$ cat src/rtl/vec_product_sched.sv
// Mat-vec sequencer for vec_product: issues chunk reads, stages operands, accumulates rows, queues results.
// Latency: issue at t, operands valid t+2, row result at o_res_valid from t+3; 1 chunk/cycle when unstalled.
// Backpressure: a row's last chunk issues only while queued+in-flight results < 2, so the 2-entry queue never overflows.
module vec_product_sched #(
    parameter int DATA_W = 4,
    parameter int VS     = 64,
    parameter int RES_W  = 14,
    parameter int ACC_W  = 24,
    parameter int ROW_W  = 8,
    parameter int CHK_W  = 6
) (
    input  logic                   i_clk,
    input  logic                   i_rst,
    input  logic                   i_start,
    input  logic [ROW_W-1:0]       i_rows_m1,
    input  logic [CHK_W-1:0]       i_chunks_m1,
    output logic                   o_busy,
    output logic                   o_done,
    output logic                   o_rd_en,
    output logic [ROW_W+CHK_W-1:0] o_w_addr,
    output logic [CHK_W-1:0]       o_x_addr,
    input  logic [DATA_W*VS-1:0]   i_w_data,
    input  logic [DATA_W*VS-1:0]   i_x_data,
    output logic [DATA_W*VS-1:0]   o_vp_a,
    output logic [DATA_W*VS-1:0]   o_vp_b,
    input  logic [RES_W-1:0]       i_vp_product,
    output logic                   o_res_valid,
    input  logic                   i_res_ready,
    output logic [ACC_W-1:0]       o_res_data,
    output logic [ROW_W-1:0]       o_res_row
);
    typedef enum logic [1:0] {S_IDLE, S_RUN, S_DRAIN, S_DONE} state_t;
    state_t state, state_nxt;

    logic [ROW_W-1:0]       rows_m1, row_cnt;
    logic [CHK_W-1:0]       chunks_m1, chk_cnt;
    logic [ROW_W+CHK_W-1:0] w_addr;
    logic                   p0_vld, p0_first, p0_last;
    logic [ROW_W-1:0]       p0_row;
    logic                   p1_vld, p1_first, p1_last;
    logic [ROW_W-1:0]       p1_row;
    logic [ACC_W-1:0]       acc, acc_nxt, prod_ext;
    logic [ACC_W-1:0]       q_data [2];
    logic [ROW_W-1:0]       q_row  [2];
    logic                   q_wp, q_rp;
    logic [1:0]             q_cnt;
    logic [2:0]             credit_used;
    logic                   chk_last, row_last, issue_ok, pipe_empty, push, pop;

    assign chk_last   = (chk_cnt == chunks_m1);
    assign row_last   = (row_cnt == rows_m1);
    // results that will occupy the queue: already queued plus last-chunk reads still in the pipe
    assign credit_used = {1'b0, q_cnt} + {2'b0, p0_vld & p0_last} + {2'b0, p1_vld & p1_last};
    assign issue_ok   = (credit_used < 3'd2);
    assign pipe_empty = !p0_vld && !p1_vld;
    assign push       = p1_vld && p1_last;
    assign pop        = o_res_valid && i_res_ready;
    assign prod_ext   = ACC_W'($signed(i_vp_product));
    assign acc_nxt    = p1_first ? prod_ext : acc + prod_ext;

    assign o_w_addr    = w_addr;
    assign o_x_addr    = chk_cnt;
    assign o_res_valid = (q_cnt != 2'd0);
    assign o_res_data  = q_data[q_rp];
    assign o_res_row   = q_row[q_rp];

    always_ff @(posedge i_clk) begin
        if (i_rst) state <= S_IDLE;
        else       state <= state_nxt;
    end

    always_comb begin
        state_nxt = state;
        o_busy    = 1'b1;
        o_done    = 1'b0;
        o_rd_en   = 1'b0;
        case (state)
            S_IDLE: begin
                o_busy = 1'b0;
                if (i_start) state_nxt = S_RUN;
            end
            S_RUN: begin
                o_rd_en = !chk_last || issue_ok;
                if (o_rd_en && chk_last && row_last) state_nxt = S_DRAIN;
            end
            S_DRAIN: begin
                // leave as soon as the final result is being popped, so o_done follows the pop directly
                if (pipe_empty && (q_cnt == 2'd0 || (q_cnt == 2'd1 && pop))) state_nxt = S_DONE;
            end
            S_DONE: begin
                o_done    = 1'b1;
                state_nxt = S_IDLE;
            end
            default: state_nxt = S_IDLE;
        endcase
    end

    always_ff @(posedge i_clk) begin
        if (i_rst) begin
            rows_m1   <= '0;
            chunks_m1 <= '0;
            row_cnt   <= '0;
            chk_cnt   <= '0;
            w_addr    <= '0;
        end else if (state == S_IDLE && i_start) begin
            rows_m1   <= i_rows_m1;
            chunks_m1 <= i_chunks_m1;
            row_cnt   <= '0;
            chk_cnt   <= '0;
            w_addr    <= '0;
        end else if (o_rd_en) begin
            w_addr <= w_addr + 1'b1;
            if (chk_last) begin
                chk_cnt <= '0;
                row_cnt <= row_cnt + 1'b1;
            end else begin
                chk_cnt <= chk_cnt + 1'b1;
            end
        end
    end

    always_ff @(posedge i_clk) begin
        if (i_rst) begin
            p0_vld   <= 1'b0;
            p0_first <= 1'b0;
            p0_last  <= 1'b0;
            p0_row   <= '0;
            p1_vld   <= 1'b0;
            p1_first <= 1'b0;
            p1_last  <= 1'b0;
            p1_row   <= '0;
            o_vp_a   <= '0;
            o_vp_b   <= '0;
            acc      <= '0;
        end else begin
            p0_vld   <= o_rd_en;
            p0_first <= (chk_cnt == '0);
            p0_last  <= chk_last;
            p0_row   <= row_cnt;
            p1_vld   <= p0_vld;
            if (p0_vld) begin
                o_vp_a   <= i_w_data;
                o_vp_b   <= i_x_data;
                p1_first <= p0_first;
                p1_last  <= p0_last;
                p1_row   <= p0_row;
            end
            if (p1_vld) acc <= acc_nxt;
        end
    end

    always_ff @(posedge i_clk) begin
        if (i_rst) begin
            q_data[0] <= '0;
            q_data[1] <= '0;
            q_row[0]  <= '0;
            q_row[1]  <= '0;
            q_wp      <= 1'b0;
            q_rp      <= 1'b0;
            q_cnt     <= 2'd0;
        end else begin
            if (push) begin
                q_data[q_wp] <= acc_nxt;
                q_row[q_wp]  <= p1_row;
                q_wp         <= ~q_wp;
            end
            if (pop) q_rp <= ~q_rp;
            if (push && !pop)      q_cnt <= q_cnt + 2'd1;
            else if (pop && !push) q_cnt <= q_cnt - 2'd1;
        end
    end
endmodule

$ cat config.mk
export PLATFORM = asap7
export DESIGN_NAME = vec_product_sched
export DESIGN_NICKNAME = d
export VERILOG_FILES = /design/src/rtl/vec_product_sched.sv
export SDC_FILE = /design/constraint.sdc
export NUM_CORES = 1
export LEC_CHECK = 0
export CORE_AREA = 1.2 1.2 37 37.2
export CORNER = TC
export CTS_CLUSTER_DIAMETER = 40
export CTS_CLUSTER_SIZE = 24
export DETAILED_ROUTE_END_ITERATION = 16
export DIE_AREA = 0 0 38.2 38.4
export DONT_BUFFER_PORTS = 1
export PLACE_DENSITY = 0.59
export SETUP_SLACK_MARGIN = 10.0
export SYNTH_ARGS = -nofsm -noshare
export SYNTH_HDL_FRONTEND = slang
export SYNTH_SLANG_ARGS = --single-unit
$ cat constraint.sdc
# times in ps, capacitances in fF
create_clock -name i_clk -period 450 [get_ports i_clk]
set_input_delay 22.5 -clock i_clk [delete_from_list [all_inputs] [get_ports i_clk]]
set_output_delay 22.5 -clock i_clk [all_outputs]
set_load 1 [all_outputs]
---- Word level (Yosys, flattened, before mapping) ----
Memories as Yosys holds them, arrays and structs flattened. A register that Yosys moved wholly into a read port is not among the register bits.
Cells that the tools add are included.
storage, ports and cells
  input bits .............................. 544
  memories kept ........................... 2
  word-level logic and storage cells ...... 97
  bits in registers ....................... 606
  bits in writable memories ............... 64
  output and inout port bits .............. 568
operators by class
  add/sub/neg operators ................... 8
  multiplexer cells ....................... 26
  reductions and logical operators ........ 27
  $lt $le $gt $ge ......................... 1
  bitwise operators ....................... 4
  equal/unequal tests ..................... 9
memories
  memory  depth  width  rd ports  clocked after memory_dff  write ports  RTL line  text
  q_data  2      24     1         1                         2            43        logic [ACC_W-1:0] q_data [2];
  q_row   2      8      1         1                         2            44        logic [ROW_W-1:0] q_row [2];
operator list
  kind                   number
  $mux 24                2
  $add 24x24->24         1
  $reduce_or 24->1       1
  $mux 1                 16
  $add 14x1->14 const B  1
  $logic_and 1x1->1      10
  $mux 2                 5
  $add 8x1->8 const B    1
  $eq 8x8->1             1
  $mux 8                 1
  $pmux 2 s4             1
  $reduce_or 8->1        1
  $add 6x1->6 const B    1
  $eq 6x6->1             1
  $logic_not 6->1        1
  $mux 6                 1
  $ne 2x2->1 const B     3
  $logic_not 1->1        5
  $eq 2x1->1 const B     2
  $eq 2x2->1 const B     2
  $logic_not 2->1        2
  $reduce_bool 2->1      2
  $add 2x1->3            1
  $add 3x1->3            1
  9 further kinds        12

---- Longest topological paths before layout ----
  depth in word-level cells ............... 9
  depth in mapped cells ................... 12
  depth with buffers taken out ............ 12

---- Worst setup path after synthesis ----
No wires, ideal clock.
  path kind ............................... flip-flop to flip-flop
  start ................................... reg acc[0]
  end ..................................... reg acc[20]
  arrival time ............................ 408.1 ps
  stages on the path, launching flop included .. 13
  setup slack ............................. 35.0 ps
  library setup time ...................... 6.9 ps
  path buffers ............................ 0
  clock period less this slack ............ 415.0 ps
  required time ........................... 443.1 ps
  cell sequence ........................... DFFHQNx1 -> INVx1 -> AND2x2 -> FAx1 -> INVx1 -> MAJx2 -> OA211x2 -> OA21x2 -> OA21x2 -> OA21x2 -> AO21x1 -> OA211x2 -> OR4x1
between the ends
  word-level cells in the longest chain between the ends .. 2
ends and longest elaborated chain
  element                 RTL line  text
  from (decl)             42        logic [ACC_W-1:0] acc, acc_nxt, prod_ext;
  from (signal assigned)  148       if (p1_vld) acc <= acc_nxt;
  $add 24x24->24          59        assign acc_nxt = p1_first ? prod_ext : acc + prod_ext;
  $mux 24                 59
Every way passes these cells.
A chain may end at the register's enable or synchronous reset.

==> flow_summary.yaml <==
run_status:
  status: "finished with violations"
  violations: "negative hold slack"
grt:
  grt_usage_pct: 10.5
  grt_start_max_net_pins: 162
  gr-total-overflow: 0
  grt_pass1_wl_um: 18900
  grt_pass1_vias: 27600
pwr:
  p_sw_w: 0.000984
  clockPowerShare_pct: 28.1
  p_comb_share_pct: 20.3
  p_int_w: 0.00283
  swShare_pct: 25.8
  power.total_w: 0.00381
  peakVddDrop_v: 0.00380
  p_leak_nw: 569
  power_density_mw_per_mm2: 7060
  seqPwrFrac_pct: 51.7
setup_path:
  r2r_end: "q_data[1][14]$_SDFFCE_PN0P_"
  rrSetupSlack_ps: 18
  worstSetupStartpointType: "flip-flop"
  endpoint: "q_data[1][14]$_SDFFCE_PN0P_"
  reg2regPathDepth: 13
  cp-startpoint: "acc[0]$_SDFFE_PP0P_"
  timing.rr.start: "acc[0]$_SDFFE_PP0P_"
  crit_required_ps: 552
  worst_ep_arrival_time_ps: 534
  end_kind: "flip-flop"
  worstSetupPathType: "reg2reg"
  crit_fanout: 3
yosys:
  synth_nets: 3819
  synth-seq-cells: 671
  synth_cell_types: 40
  synth_flop_cell: "DFFHQNx1"
  yosys-top-cells-area: "DFFHQNx1 47%, OA211x2 16%, OR2x2 11%"
  syn_inst: 3274
  yosysSeqAreaShare_pct: 46.6
  ys_warn_count: 1
  synth_top_area_share_pct: 46.6
  syn_avg_cell_area_um2: 0.128
  synth-async-reset-ratio_pct: 0
  yosysTopAreaCell: "DFFHQNx1"
  netlist_area_um2: 420
cts:
  clock_latency_ps: 115
  cts.sinks: 671
  clock-root-buffer: "BUFx8"
  htree_levels: 1
  clockBufferDepth: 3
  cts_tree: "done"
  clk_pin_slew_ps: 20
  cts-buffers-inserted: 31
layout:
  fin_nets: 5174
  fin_area_um2: 540
  num_antenna_cells: 0
  area_delta_synth_final_pct: 28.4
  n_fill_cell: 5699
  drive_gt1_share_pct: 62.9
floorplan:
  initial_core_util_pct: 33.0
  rows: 132
  coreArea_mm2: 0.00127
  ioPinCount: 1112
  dieHeight_um: 38.4
  die_w_um: 38.2
  die_area_mm2: 0.00147
placement:
  gp_congestion: 0.606
  hpwl_um: 10100
  placed_area_um2: 417
  port-buffer-count: 0
sta:
  worst_pin_slew_ps: 302
  setup_tns_ps: 0
  fmax_ghz: 2.31
  fin_crit_ps: 432
  finalSetupViolCount: 0
  slew_viol_final: 0
  rsz0062_at_grt: "false"
  clock_skew_ps: 15.4
  post-route-period-util_pct: 96.0
  hold_viol_final: 485
  slew_headroom_pct: 5.56
  hold_slack_ps: -58.3
route:
  drt_iter0_drc: 1053
  route.detailed.drc: 0
  routed_wl_um: 14400
  drt-pass1-iter-count: 4
  ant_nets: 0
  vias: 35800
  wl_per_cell_um: 2.90
  avgViaCountPerCell: 7.20
job:
  cap_violations: 0
hold_path:
  holdCritPathClass: "in2reg"
==> power groups by stage <==
stage / logic (W) / registers, W / clock network, W
floorplan: 0.000452 / 0.00203 / 0
global placement: 0.000514 / 0.00204 / 0
detailed placement: 0.000514 / 0.00204 / 0
CTS: 0.000631 / 0.00197 / 0.00108
global route: 0.000808 / 0.00197 / 0.00113
finish: 0.000772 / 0.00197 / 0.00107
==> routing by layer <==
layer,part of all wire (%),wire [um],up-vias,track usage (%)
M1,-,-,13300,-
M7,0,0,-,0
M3,43,6250,3122,18.8
M4,17,2420,771,8.09
M5,7.7,1110,8,4.87
M6,0.14,20,10,0.208
M2,32,4600,18600,20.5
==> metrics by stage <==
| step | instances | setup WS (ps) | utilization, % |
|---|---|---|---|
| floorplan | 3274 | 35.0 | - |
| global placement | 3403 | 18.1 | 32.7 |
| detailed placement | 3403 | 16.8 | 32.7 |
| CTS | 4138 | 12.4 | 37.5 |
| global route | 4972 | 10.4 | 42.4 |
| finish | 4972 | 18.0 | 42.4 |
==> sequential cells by signal, indices dropped and copies added (netlist names), 6 cells and up, named ones only <==
signal,flops
o_vp_a,256
o_vp_b,256
q_data,48
acc,24
q_row,16
o_w_addr,14
p0_row,8
p1_row,8
row_cnt,8
rows_m1,8
chunks_m1,6
o_x_addr,6
==> Yosys cell counts, types with 15 or more instances <==
cell,instances
XNOR2x2,48
NAND2x1,101
OA21x2,73
BUFx2,241
OR2x2,526
NOR2x1,43
AND2x2,59
INVx1,627
XOR2x2,15
DFFHQNx1,671
AND4x1,16
AO21x1,72
OA211x2,570
AND3x1,45
OAI21x1,33
OR3x1,40
OR4x1,18
==> layout by cell type (no fill, tap or decap), types with 3 or more instances in the layout <==
| master | instances |
|---|---|
| BUFx8 | 3 |
| BUFx6f | 13 |
| NOR3x1 | 3 |
| OAI22x1 | 13 |
| INVx1 | 624 |
| MAJx2 | 3 |
| AO32x1 | 3 |
| AOI21x1 | 8 |
| AO22x1 | 8 |
| NOR2x1 | 43 |
| AND2x2 | 59 |
| AND5x1 | 3 |
| NAND2x1 | 101 |
| AND3x1 | 45 |
| OA21x2 | 73 |
| AOI211x1 | 6 |
| BUFx16f | 28 |
| OR4x1 | 18 |
| OR5x1 | 10 |
| AND4x1 | 16 |
| BUFx3 | 25 |
| XNOR2x2 | 48 |
| OR3x1 | 40 |
| AO221x1 | 5 |
| DFFHQNx1 | 668 |
| AO21x1 | 70 |
| BUFx10 | 3 |
| BUFx2 | 1533 |
| XOR2x2 | 15 |
| OAI21x1 | 33 |
| OA211x2 | 570 |
| OR2x2 | 526 |
==> timing repair <==
item	CTS	global route
setup buffers	0	2
endpoints found under the setup margin	1	3
hold buffers	690	830
hold endpoints to repair	653	575
pin swaps	0	3
gates resized for setup	1	1
==> worst max-delay path, stage by stage (launching register included) <==
cell	delay, ps
DFFHQNx1	61
INVx2	14
AND2x2	25
FAx1	30
INVx1	18
MAJx2	34
OA211x2	42
OA21x2	30
OR3x1	34
XNOR2x2	34
AND2x2	22
XNOR2x2	38
OAI21x1	13
BUFx2	23
==> cells by family (layout without fill, tap and decap cells) <==
kind of cell               Yosys count  count (layout)  synth area share [%]
xor gates and xnor gates            64              64                  2.45
and+or+nand+nor                    868             868                  18.4
DFF                                671             671                  46.6
buffers and inverters              869            2236                  10.7
adders and majority gates            4               4                 0.142
AOI/OAI and AO/OA                  798             798                  21.8
==> how the worst min path moves through the flow <==
stage	startpoint	endpoint	slack, ps	cells past startpoint
after detailed placement	i_rst	p1_vld$_SDFF_PP0_	25	1
after global routing	i_w_data[98]	o_vp_a[98]$_SDFFE_PP0P_	-65	2
after CTS	i_x_data[29]	o_vp_b[29]$_SDFFE_PP0P_	-65	2
after global placement	i_rst	p1_vld$_SDFF_PP0_	25	1
final	i_w_data[82]	o_vp_a[82]$_SDFFE_PP0P_	-58	2
after floorplan	i_chunks_m1[0]	chunks_m1[0]$_SDFFE_PP0P_	42	1
==> cell type report <==
type / count / area (um2) / area share, %
clock inverters: 1 / 0.146 / 0.0270
repair buffers: 1563 / 116 / 21.6
flip-flops and latches: 671 / 196 / 36.3
well taps: 331 / 9.65 / 1.79
inverters: 628 / 27.6 / 5.11
multi-input cells: 1734 / 180 / 33.3
clock buffers: 44 / 10.5 / 1.94
Note: power is estimated with default switching activity, not from simulation.
